This design was run with modified .lib files in place of the original ASAP7 PDK's. Gate delays, capacitances and power were changed (see the excerpt below), so these are not the results of the original ASAP7. The PDK's .lef, .gds and wire RC files are unchanged.

### src/rtl/ring_counter_param.sv
// ring_counter_param: one-hot/Johnson ring sequencer with pos/wrap; RING_COUNTER_SELF_CORRECT_EN enables illegal-pattern restart and err
module ring_counter_param #(
  parameter int WIDTH = 4,
  localparam int PW = $clog2(2*WIDTH)
) (
  input  logic             clk,
  input  logic             reset,
  input  logic             en,
  input  logic             mode,
  input  logic             dir,
  input  logic             load,
  input  logic [WIDTH-1:0] load_val,
  output logic [WIDTH-1:0] count,
  output logic [PW-1:0]    pos,
  output logic             wrap,
  output logic             err
);
  logic             mode_q, mode_n, wrap_n, err_n, bad;
  logic [WIDTH-1:0] cnt_n, up, dn;
  logic [PW-1:0]    pos_n, last;
  assign last = mode_q ? PW'(2*WIDTH-1) : PW'(WIDTH-1);
  assign up   = {count[WIDTH-2:0], count[WIDTH-1] ^ mode_q};
  assign dn   = {count[0] ^ mode_q, count[WIDTH-1:1]};
`ifdef RING_COUNTER_SELF_CORRECT_EN
  assign bad = mode_q ? ($countones(count[WIDTH-1:1] ^ count[WIDTH-2:0]) > 1) : !$onehot(count);
`else
  assign bad = 1'b0;
`endif
  always_comb begin
    cnt_n  = count;
    pos_n  = pos;
    mode_n = mode_q;
    wrap_n = 1'b0;
    err_n  = 1'b0;
    if (load) begin
      cnt_n  = load_val;
      pos_n  = '0;
      mode_n = mode;
    end else if (mode != mode_q) begin
      cnt_n  = mode ? '0 : WIDTH'(1);
      pos_n  = '0;
      mode_n = mode;
    end else if (en) begin
      if (bad) begin
        cnt_n = mode_q ? '0 : WIDTH'(1);
        pos_n = '0;
        err_n = 1'b1;
      end else begin
        cnt_n  = dir ? dn : up;
        pos_n  = dir ? ((pos == '0) ? last : pos - 1'b1) : ((pos == last) ? '0 : pos + 1'b1);
        wrap_n = dir ? (pos == '0) : (pos == last);
      end
    end
  end
  always_ff @(posedge clk or negedge reset) begin
    if (!reset) begin
      count  <= WIDTH'(1);
      pos    <= '0;
      wrap   <= 1'b0;
      err    <= 1'b0;
      mode_q <= 1'b0;
    end else begin
      count  <= cnt_n;
      pos    <= pos_n;
      wrap   <= wrap_n;
      err    <= err_n;
      mode_q <= mode_n;
    end
  end
endmodule
### config.mk
export PLATFORM = asap7
export DESIGN_NAME = ring_counter_param
export DESIGN_NICKNAME = d
export VERILOG_FILES = /design/src/rtl/ring_counter_param.sv
export SDC_FILE = /design/constraint.sdc
export NUM_CORES = 1
export LEC_CHECK = 0
export BUFFER_PORTS_ARGS = -buffer_cell BUFx4_ASAP7_75t_R
export CAP_MARGIN = 15
export CORE_MARGIN = 2.5
export CORE_UTILIZATION = 50
export CORNER = WC
export DETAILED_ROUTE_END_ITERATION = 12
export GPL_TIMING_DRIVEN = 0
export PLACE_DENSITY = 0.79
export SLEW_MARGIN = 15
export SYNTH_ARGS = -nofsm -noshare
export SYNTH_HDL_FRONTEND = slang
export SYNTH_SLANG_ARGS = --single-unit
export WC_NLDM_LIB_FILES = /design/modified/asap7sc7p5t_AO_RVT_SS_nldm_211120.lib /design/modified/asap7sc7p5t_INVBUF_RVT_SS_nldm_220122.lib /design/modified/asap7sc7p5t_OA_RVT_SS_nldm_211120.lib /design/modified/asap7sc7p5t_SIMPLE_RVT_SS_nldm_211120.lib /design/modified/asap7sc7p5t_SEQ_RVT_SS_nldm_220123.lib
### constraint.sdc
# times in ps, capacitances in fF
create_clock -name clk -period 388 [get_ports clk]
set_input_delay 38.8 -clock clk [delete_from_list [all_inputs] [get_ports clk]]
set_output_delay 38.8 -clock clk [all_outputs]
set_load 1 [all_outputs]
### asap7_excerpts/config.mk
# From asap7/config.mk (excerpt)
# A value set with ?= is a default, which the design's own settings replace.
export DONT_USE_CELLS          = *x1p*_ASAP7* *xp*_ASAP7*
export DONT_USE_CELLS          += SDF* ICG*
export MIN_ROUTING_LAYER       ?= M2
export MIN_CLK_ROUTING_LAYER   ?= M4
export MAX_ROUTING_LAYER       ?= M7
### asap7_excerpts/tech.lef
# From asap7/lef/asap7_tech_1x_201209.lef (excerpt)
LAYER M2
  TYPE ROUTING ;
  DIRECTION HORIZONTAL ;
  WIDTH 0.018 ;
  PITCH 0.045 0.036 ;
END M2
LAYER M3
  TYPE ROUTING ;
  DIRECTION VERTICAL ;
  PITCH 0.036 ;
  WIDTH 0.018 ;
END M3
LAYER M4
  TYPE ROUTING ;
  DIRECTION HORIZONTAL ;
  PITCH 0.048 ;
  WIDTH 0.024 ;
END M4
LAYER M5
  TYPE ROUTING ;
  DIRECTION VERTICAL ;
  PITCH 0.048 ;
  WIDTH 0.024 ;
END M5
LAYER M6
  TYPE ROUTING ;
  DIRECTION HORIZONTAL ;
  PITCH 0.064 ;
  WIDTH 0.032 ;
END M6
LAYER M7
  TYPE ROUTING ;
  DIRECTION VERTICAL ;
  PITCH 0.064 ;
  WIDTH 0.032 ;
  TYPE ROUTING ;
  DIRECTION VERTICAL ;
END M7
# From asap7/lef/asap7sc7p5t_28_R_1x_220121a.lef (excerpt)
SITE asap7sc7p5t
  CLASS CORE ;
  SIZE 0.054 BY 0.270 ;
END asap7sc7p5t
### asap7_excerpts/setRC.tcl
# From asap7/setRC.tcl (excerpt)
# Resistance in kohm and capacitance in fF, per um of wire. Final timing uses extracted values instead.
set_layer_rc -layer M2 -resistance 4.62311E-02 -capacitance 1.84542E-01
set_layer_rc -layer M3 -resistance 3.63251E-02 -capacitance 1.53955E-01
set_layer_rc -layer M4 -resistance 2.03083E-02 -capacitance 1.89434E-01
set_layer_rc -layer M5 -resistance 1.93005E-02 -capacitance 1.71593E-01
set_layer_rc -layer M6 -resistance 1.18619E-02 -capacitance 1.76146E-01
set_layer_rc -layer M7 -resistance 1.25311E-02 -capacitance 1.47030E-01
set_wire_rc -signal -resistance 3.23151E-02 -capacitance 1.73323E-01
set_wire_rc -clock -resistance 5.13971E-02 -capacitance 1.44549E-01
### asap7_excerpts/modified/cells.lib
/* Modified .lib (not the original ASAP7 values) */
/* Excerpt of the modified library that the flow read. It holds, for a selection of cell families,
   the type with the most instances after synthesis. Some cells of the worst setup path after
   synthesis are included. Delay tables are given for some arcs of that path, cut to the rows and
   columns near its slews and loads. Of an arc's conditions, only those that set its delay on the
   path are kept. The other tables are samples, cut to their first index points. All files have the
   units and conditions of the first. Other cells, attributes and tables are omitted. */
/* /design/modified/asap7sc7p5t_AO_RVT_SS_nldm_211120.lib (modified) */
library (asap7sc7p5t_AO_RVT_SS_nldm_211120) {
  delay_model : table_lookup;
  capacitive_load_unit (1,ff);
  leakage_power_unit : "1pW";
  time_unit : "1ps";
  voltage_unit : "1V";
  nom_voltage : 0.63;
  lu_table_template (delay_template_7x7_x1) {
    variable_1 : input_net_transition;
    variable_2 : total_output_net_capacitance;
  }
  cell (AO21x1_ASAP7_75t_R) {
    area : 0.08748;
    leakage_power () {
      value : 1356.23;
    }
    pin (Y) {
      direction : output;
      function : "(A1 * A2) + (B)";
      max_capacitance : 46.08;
      timing () {
        related_pin : "A2";
        timing_sense : positive_unate;
        timing_type : combinational;
        cell_rise (delay_template_7x7_x1) {
          index_1 ("10, 20");
          index_2 ("0.72, 1.44");
          values ( \
            "24.1321, 28.9855", \
            "27.1788, 32.0219" \
          );
        }
      }
    }
    pin (A1) {
      direction : input;
      capacitance : 0.483636;
    }
    pin (A2) {
      direction : input;
      capacitance : 0.496557;
    }
    pin (B) {
      direction : input;
      capacitance : 0.497393;
    }
  }
}
/* /design/modified/asap7sc7p5t_INVBUF_RVT_SS_nldm_220122.lib (modified) */
library (asap7sc7p5t_INVBUF_RVT_SS_nldm_211120) {
  lu_table_template (delay_template_7x7_x1) {
    variable_1 : input_net_transition;
    variable_2 : total_output_net_capacitance;
  }
  power_lut_template (power_template_7x7_x1) {
    variable_1 : input_transition_time;
    variable_2 : total_output_net_capacitance;
  }
  cell (BUFx3_ASAP7_75t_R) {
    area : 0.08748;
    pin (Y) {
      direction : output;
      function : "A";
      max_capacitance : 92.16;
      timing () {
        related_pin : "A";
        timing_sense : positive_unate;
        timing_type : combinational;
        cell_rise (delay_template_7x7_x1) {
          index_1 ("10, 20");
          index_2 ("1.44, 2.88, 5.76");
          values ( \
            "21.0463, 24.4293, 30.463", \
            "24.4288, 27.7894, 33.8147" \
          );
        }
      }
    }
    pin (A) {
      direction : input;
      capacitance : 0.528936;
    }
  }
  cell (BUFx6f_ASAP7_75t_R) {
    area : 0.1458;
    leakage_power () {
      value : 3451.2;
    }
    pin (Y) {
      direction : output;
      function : "A";
      max_capacitance : 184.32;
      timing () {
        related_pin : "A";
        timing_sense : positive_unate;
        timing_type : combinational;
        cell_fall (delay_template_7x7_x1) {
          index_1 ("20, 40");
          index_2 ("2.88, 5.76");
          values ( \
            "25.9274, 28.9733", \
            "32.1199, 35.1866" \
          );
        }
      }
    }
    pin (A) {
      direction : input;
      capacitance : 1.00732;
    }
  }
  cell (INVx1_ASAP7_75t_R) {
    area : 0.04374;
    leakage_power () {
      value : 304.078;
    }
    pin (Y) {
      direction : output;
      function : "!A";
      max_capacitance : 46.08;
      timing () {
        related_pin : "A";
        timing_sense : negative_unate;
        timing_type : combinational;
        cell_rise (delay_template_7x7_x1) {
          index_1 ("5, 10, 20");
          index_2 ("0.72, 1.44, 2.88");
          values ( \
            "9.53859, 14.0384, 22.9236", \
            "11.2373, 15.7681, 24.6635", \
            "14.6016, 19.2276, 28.143" \
          );
        }
      }
      internal_power () {
        related_pin : "A";
        rise_power (power_template_7x7_x1) {
          index_1 ("5, 10");
          index_2 ("0.72, 1.44, 2.88");
          values ( \
            "0.159158, 0.161615, 0.163362", \
            "0.154608, 0.158111, 0.160169" \
          );
        }
      }
    }
    pin (A) {
      direction : input;
      capacitance : 0.451437;
    }
  }
}
/* /design/modified/asap7sc7p5t_OA_RVT_SS_nldm_211120.lib (modified) */
library (asap7sc7p5t_OA_RVT_SS_nldm_211120) {
  lu_table_template (delay_template_7x7_x1) {
    variable_1 : input_net_transition;
    variable_2 : total_output_net_capacitance;
  }
  power_lut_template (power_template_7x7_x1) {
    variable_1 : input_transition_time;
    variable_2 : total_output_net_capacitance;
  }
  cell (OA21x2_ASAP7_75t_R) {
    area : 0.10206;
    leakage_power () {
      value : 2320.98;
    }
    pin (Y) {
      direction : output;
      function : "(A1 * B) + (A2 * B)";
      max_capacitance : 92.16;
      timing () {
        related_pin : "A1";
        timing_sense : positive_unate;
        timing_type : combinational;
        cell_rise (delay_template_7x7_x1) {
          index_1 ("5, 10");
          index_2 ("1.44, 2.88");
          values ( \
            "19.0243, 22.6797", \
            "19.9889, 23.6493" \
          );
        }
      }
      internal_power () {
        related_pin : "B";
        when : "(!A1 * A2)";
        rise_power (power_template_7x7_x1) {
          index_1 ("5, 10");
          index_2 ("1.44, 2.88");
          values ( \
            "0.221623, 0.231359", \
            "0.218522, 0.227915" \
          );
        }
      }
    }
    pin (A1) {
      direction : input;
      capacitance : 0.533525;
    }
    pin (A2) {
      direction : input;
      capacitance : 0.564641;
    }
    pin (B) {
      direction : input;
      capacitance : 0.552872;
    }
  }
}
/* /design/modified/asap7sc7p5t_SIMPLE_RVT_SS_nldm_211120.lib (modified) */
library (asap7sc7p5t_SIMPLE_RVT_SS_nldm_211120) {
  lu_table_template (delay_template_7x7_x1) {
    variable_1 : input_net_transition;
    variable_2 : total_output_net_capacitance;
  }
  cell (AND2x2_ASAP7_75t_R) {
    area : 0.08748;
    leakage_power () {
      value : 1806.77;
    }
    pin (Y) {
      direction : output;
      function : "(A * B)";
      max_capacitance : 92.16;
      timing () {
        related_pin : "A";
        timing_sense : positive_unate;
        timing_type : combinational;
        cell_rise (delay_template_7x7_x1) {
          index_1 ("5, 10");
          index_2 ("1.44, 2.88");
          values ( \
            "20.3988, 24.4889", \
            "21.4267, 25.5149" \
          );
        }
      }
    }
    pin (A) {
      direction : input;
      capacitance : 0.456446;
    }
    pin (B) {
      direction : input;
      capacitance : 0.500196;
    }
  }
  cell (NAND2x1_ASAP7_75t_R) {
    area : 0.08748;
    leakage_power () {
      value : 469.154;
    }
    pin (Y) {
      direction : output;
      function : "(!A) + (!B)";
      max_capacitance : 46.08;
      timing () {
        related_pin : "B";
        timing_sense : negative_unate;
        timing_type : combinational;
        cell_rise (delay_template_7x7_x1) {
          index_1 ("5, 10, 20");
          index_2 ("0.72, 1.44");
          values ( \
            "10.7657, 15.0253", \
            "12.1462, 16.4546", \
            "15.2668, 19.4181" \
          );
        }
      }
    }
    pin (A) {
      direction : input;
      capacitance : 0.721421;
    }
    pin (B) {
      direction : input;
      capacitance : 0.721066;
    }
  }
  cell (NOR3x1_ASAP7_75t_R) {
    area : 0.16038;
    leakage_power () {
      value : 1145.98;
    }
    pin (Y) {
      direction : output;
      function : "(!A * !B * !C)";
      max_capacitance : 46.08;
      timing () {
        related_pin : "A";
        timing_sense : negative_unate;
        timing_type : combinational;
        cell_rise (delay_template_7x7_x1) {
          index_1 ("5, 10");
          index_2 ("0.72, 1.44");
          values ( \
            "8.89363, 11.9754", \
            "9.57568, 12.6909" \
          );
        }
      }
    }
    pin (A) {
      direction : input;
      capacitance : 1.08825;
    }
    pin (B) {
      direction : input;
      capacitance : 1.0549;
    }
    pin (C) {
      direction : input;
      capacitance : 1.01519;
    }
  }
  cell (OR4x1_ASAP7_75t_R) {
    area : 0.10206;
    leakage_power () {
      value : 516.475;
    }
    pin (Y) {
      direction : output;
      function : "(A) + (B) + (C) + (D)";
      max_capacitance : 46.08;
      timing () {
        related_pin : "A";
        timing_sense : positive_unate;
        timing_type : combinational;
        cell_rise (delay_template_7x7_x1) {
          index_1 ("5, 10, 20");
          index_2 ("0.72, 1.44, 2.88");
          values ( \
            "13.7266, 17.2013, 23.8581", \
            "15.0609, 18.5363, 25.2294", \
            "17.5786, 21.0612, 27.6769" \
          );
        }
      }
    }
    pin (A) {
      direction : input;
      capacitance : 0.570608;
    }
    pin (B) {
      direction : input;
      capacitance : 0.525176;
    }
    pin (C) {
      direction : input;
      capacitance : 0.521029;
    }
    pin (D) {
      direction : input;
      capacitance : 0.540694;
    }
  }
  cell (TIEHIx1_ASAP7_75t_R) {
    area : 0.04374;
    leakage_power () {
      value : 0.58683;
    }
    pin (H) {
      direction : output;
      function : "1";
    }
  }
  cell (XNOR2x1_ASAP7_75t_R) {
    area : 0.17496;
    pin (Y) {
      direction : output;
      function : "(A * B) + (!A * !B)";
      max_capacitance : 46.08;
      timing () {
        related_pin : "B";
        timing_sense : positive_unate;
        timing_type : combinational;
        when : "A";
        cell_fall (delay_template_7x7_x1) {
          index_1 ("10, 20");
          index_2 ("0.72, 1.44");
          values ( \
            "20.5408, 23.3582", \
            "23.2567, 26.077" \
          );
        }
      }
    }
    pin (A) {
      direction : input;
      capacitance : 1.33738;
    }
    pin (B) {
      direction : input;
      capacitance : 1.34584;
    }
  }
  cell (XNOR2x2_ASAP7_75t_R) {
    area : 0.16038;
    leakage_power () {
      value : 1574.38;
    }
    pin (Y) {
      direction : output;
      function : "(A * B) + (!A * !B)";
      max_capacitance : 92.16;
    }
    pin (A) {
      direction : input;
      capacitance : 0.866103;
    }
    pin (B) {
      direction : input;
      capacitance : 0.824439;
    }
  }
}
/* /design/modified/asap7sc7p5t_SEQ_RVT_SS_nldm_220123.lib (modified) */
library (asap7sc7p5t_SEQ_RVT_SS_nldm_220123) {
  lu_table_template (delay_template_7x7) {
    variable_1 : input_net_transition;
    variable_2 : total_output_net_capacitance;
  }
  power_lut_template (passive_power_template_7x1) {
    variable_1 : input_transition_time;
  }
  cell (DFFASRHQNx1_ASAP7_75t_R) {
    area : 0.37908;
    leakage_power () {
      value : 2402.63;
    }
    pin (QN) {
      direction : output;
      function : "IQN";
      max_capacitance : 46.08;
      timing () {
        related_pin : "CLK";
        timing_sense : non_unate;
        timing_type : rising_edge;
        cell_fall (delay_template_7x7) {
          index_1 ("5, 10");
          index_2 ("0.72, 1.44");
          values ( \
            "73.9177, 82.5225", \
            "75.6032, 84.2275" \
          );
        }
      }
    }
    pin (CLK) {
      direction : input;
      capacitance : 0.464361;
      internal_power () {
        when : "(!D * !RESETN * !SETN * !QN)";
        rise_power (passive_power_template_7x1) {
          index_1 ("5, 10, 20");
          values ( \
            "0.314157, 0.31183, 0.308145" \
          );
        }
      }
    }
    pin (D) {
      direction : input;
      capacitance : 0.564758;
    }
    pin (RESETN) {
      direction : input;
      capacitance : 0.753307;
    }
    pin (SETN) {
      direction : input;
      capacitance : 1.09826;
    }
    ff (IQN,IQNN) {
      clear : "!SETN";
      clocked_on : "CLK";
      next_state : "!D";
      preset : "!RESETN";
    }
  }
}
The following results are with the modified .lib, not the original.
Cells and area after synthesis, for the excerpt's cell types
- cells by type (library cell ; count ; total area (sq um)):
    INVx1 ; 11 ; 0.481
    DFFASRHQNx1 ; 9 ; 3.412
    OA21x2 ; 5 ; 0.510
    NAND2x1 ; 5 ; 0.437
    AO21x1 ; 4 ; 0.350
    XNOR2x2 ; 3 ; 0.481
    BUFx6f ; 3 ; 0.437
    AND2x2 ; 3 ; 0.262
    XNOR2x1 ; 2 ; 0.350
    NOR3x1 ; 1 ; 0.160
    OR4x1 ; 1 ; 0.102
    BUFx3 ; 1 ; 0.087
    TIEHIx1 ; 1 ; 0.044
    other types (11) ; 20 ; 2.114
    total ; 69 ; 9.229

Worst setup path after synthesis, arc by arc
OpenSTA, ideal clock, no wires.
- path kind: reg2reg
- clock arrival at the launching flip-flop: 0.0 ps
- arcs (library cell ; arc ; edge in and out ; input transition (ps) ; load (fF) ; cell delay (ps)):
    DFFASRHQNx1 ; CLK->QN ; rise->fall ; 0.0 ; 1.01 ; 75.6
    BUFx6f ; A->Y ; fall->fall ; 35.8 ; 5.19 ; 33.3
    XNOR2x1 ; B->Y ; fall->fall ; 14.9 ; 0.72 ; 21.9
    NAND2x1 ; B->Y ; fall->rise ; 14.2 ; 0.50 ; 12.1
    AO21x1 ; A2->Y ; rise->rise ; 16.2 ; 0.41 ; 23.9
    AO32x1 ; A3->Y ; rise->rise ; 12.3 ; 0.53 ; 31.2
    BUFx3 ; A->Y ; rise->rise ; 17.6 ; 0.56 ; 21.6
- arrival time: 219.6 ps
- data required time: 357.9 ps
- path slack: 138.3 ps

The following results are with the modified .lib, not the original.
==> results.py <==
metrics = {
    "clock_network": {
        "clock-sinks": 9,
        "clk_pin_slew_worst_paths_ps": 28,
        "cts_buffers": 3,
        "clkLatencyLatePin_ps": 51,
        "htree_levels": 1,
        "root_buffer": "BUFx2",
        "tritoncts": "done",
        "cts_buffer_depth": 2,
    },
    "sta": {
        "finalClockSkew_ps": 3.77,
        "post-route-period-util": 0.678,
        "setup_tns_ps": 0,
        "hold_viol": 0,
        "drv_slew": 0,
        "min_period_ps": 263,
        "relSlewSlack": 0.762,
        "worstMarginPinSlew_ps": 76.3,
        "grt_setup_unrepaired": "false",
        "fmax_ghz": 3.80,
        "finalSetupViolCount": 0,
    },
    "yosys": {
        "ys_ff_latch": 9,
        "yosys_most_used_dff": "DFFASRHQNx1",
        "ys.warnings.count": 1,
        "synth_area_um2": 9.23,
        "ys_seq_area_frac": 0.370,
        "synthArstFlopShare": 1.00,
        "avgSynthCellArea_um2": 0.134,
        "synth.distinct_cells": 24,
        "synth_cells": 69,
    },
    "worst_setup_path": {
        "cp_slowest_stage_delay_ps": 86,
        "crit_type": "reg -> reg",
        "critPathRequiredTime_ps": 414,
        "slowest_stage": "DFFASRHQNx1",
        "cp_cell_sequence": "BUFx6f -> XNOR2x1 -> NAND2x1 -> AO21x1 -> AO32x1 -> BUFx3",
        "critical-path-top-delay-family": "flip-flops",
        "cp-end-kind": "flip-flop",
        "worstSetupStartpointType": "flip-flop",
        "crit_fanout": 6,
        "arrival_ps": 289,
        "path_buf_inv": 2,
    },
    "drt": {
        "wl_m3_um": 85,
        "wl_um": 190,
        "vias": 662,
        "drt_iter0_drc": 15,
        "route.antenna.remaining_nets": 0,
        "avgRoutedWirePerCell_um": 1.48,
        "wirelength_m2_um": 63,
        "drcViolationCount": 0,
        "drt_first_pass_iters": 2,
        "via_per_inst": 5.17,
        "wl_m4_um": 27,
    },
    "layout": {
        "layout-drive-gt1-share": 0.439,
        "utilization": 0.730,
        "nets": 109,
        "fill_cells": 101,
        "n_antenna_cell": 0,
        "multi_input_area_um2": 4.51,
        "area.sequential_um2": 3.41,
        "syn_to_final_growth_pct": 34.9,
    },
    "pwr": {
        "ir_drop_mv": 1.49,
        "p_leak_nw": 84.7,
        "cellPowerDensity_nw_per_um2": 5510,
    },
    "global_route": {
        "grt_max_degree": 11,
        "grt_pass1_wl_um": 299,
        "grt_overflow": 0,
        "grt_usage": 0.0282,
        "grt_pass1_vias": 640,
    },
    "hold_path": {
        "min_path_type": "in -> async",
    },
    "status": {
        "status": "completed",
    },
    "floorplanning": {
        "coreArea_um2": 17.1,
        "chipHeight_um": 9.30,
        "io_pins": 19,
        "row_count": 15,
        "die_area_um2": 86.4,
        "die_w_um": 9.30,
        "initial_utilization": 0.541,
    },
    "place": {
        "gp_congestion": 0.468,
        "port_buffers": 15,
        "dpl.hpwl_um": 154,
    },
    "run": {
        "cap_violations": 0,
    },
}
final timing paths:
kind | to | from | slack [ps] | cells past startpoint
max | count[3] | mode_q | 125 | 6
min | count[0] | reset | 5 | 2
max reg2reg | count[3] | mode_q | 125 | 6
min reg2reg | pos[2] | pos[2] | 111 | 2
max in group asynchronous | count[0] | reset | 352 | 2
min in group clk | count[1] | load_val[1] | 24 | 2
through the flow:
stage / hold slack, ps / setup slack (ps) / power, mW / cells / cell area [um2]
finish: 4.88 / 125 / 0.0686 / 128 / 12.5
global route: 4.50 / 117 / 0.0708 / 128 / 12.5
CTS: 2.58 / 123 / 0.0687 / 127 / 12.4
detailed placement: 44.5 / 129 / 0.0492 / 122 / 12.0
global placement: 44.0 / 130 / 0.0490 / 122 / 12.0
floorplan: -0.615 / 138 / 0.0425 / 77 / 9.58
routing by layer:
layer / track usage / share of wire
M2: 0.0550 / 0.33
M3: 0.0455 / 0.45
M4: 0.0204 / 0.14
M5: 0.0197 / 0.068
M6: 0 / 0
M7: 0 / 0
flip-flops by register name (all words and copies together), names as in the netlist:
register	count
count	4
mode_q	1
pos	3
wrap	1
final cells by class:
cell class / count / share of cell area
buffer: 7 / 0.0597
clock buffer: 4 / 0.0258
inverter: 11 / 0.0386
multi-input combinational: 40 / 0.362
sequential: 9 / 0.274
tap: 30 / 0.0703
tie: 10 / 0.0351
timing repair buffer: 17 / 0.135
power breakdown:
| part | total [mW] | internal, mW | leakage [nW] | switching [mW] |
|---|---|---|---|---|
| logic | 0.0224 | 0.0145 | 70.4 | 0.00788 |
| clock network | 0.0198 | 0.0118 | 2.73 | 0.00798 |
| registers | 0.0264 | 0.0251 | 11.6 | 0.00128 |
cells in the mapped netlist (3+ instances only):
library cell / number / area, um2
AND2x2: 3 / 0.262
AND3x1: 3 / 0.262
AO21x1: 4 / 0.350
AO32x1: 3 / 0.350
AOI21x1: 3 / 0.350
BUFx2: 3 / 0.219
BUFx6f: 3 / 0.437
DFFASRHQNx1: 9 / 3.41
INVx1: 11 / 0.481
NAND2x1: 5 / 0.437
OA21x2: 5 / 0.510
XNOR2x2: 3 / 0.481
layout by cell type (no fill, tap or decap):
cell type    synthesis  routed
NAND2x1              5       5
OR4x1                1       1
BUFx6f               3       3
AND2x2               3       3
NOR2x2               1       1
AO21x1               4       4
AO32x1               3       3
DFFASRHQNx1          9       9
AOI211x1             1       1
TIEHIx1              1       9
AOI21x1              3       3
AO21x2               1       1
NOR3x1               1       1
OA211x2              2       2
BUFx3                1       1
BUFx4                0      16
OA21x2               5       5
AND3x1               3       3
AND4x1               1       1
TIELOx1              1       1
INVx1               11      11
BUFx2                3       8
XNOR2x2              3       3
XNOR2x1              2       2
AO22x1               1       1
kinds of logic after synthesis:
kind of cell              share of synthesized area
DFF                                           0.370
xor gates and xnor gates                     0.0900
other                                       0.00948
and+or+nand+nor                               0.160
AOI/OAI and AO/OA                             0.239
buffers and inverters                         0.133
repair_timing:
item	in CTS	in global routing
gates resized for setup	0	0
setup buffers	0	0
hold endpoints to repair	9	1
hold buffers	1	1
Power figures use the tool's default switching activity.
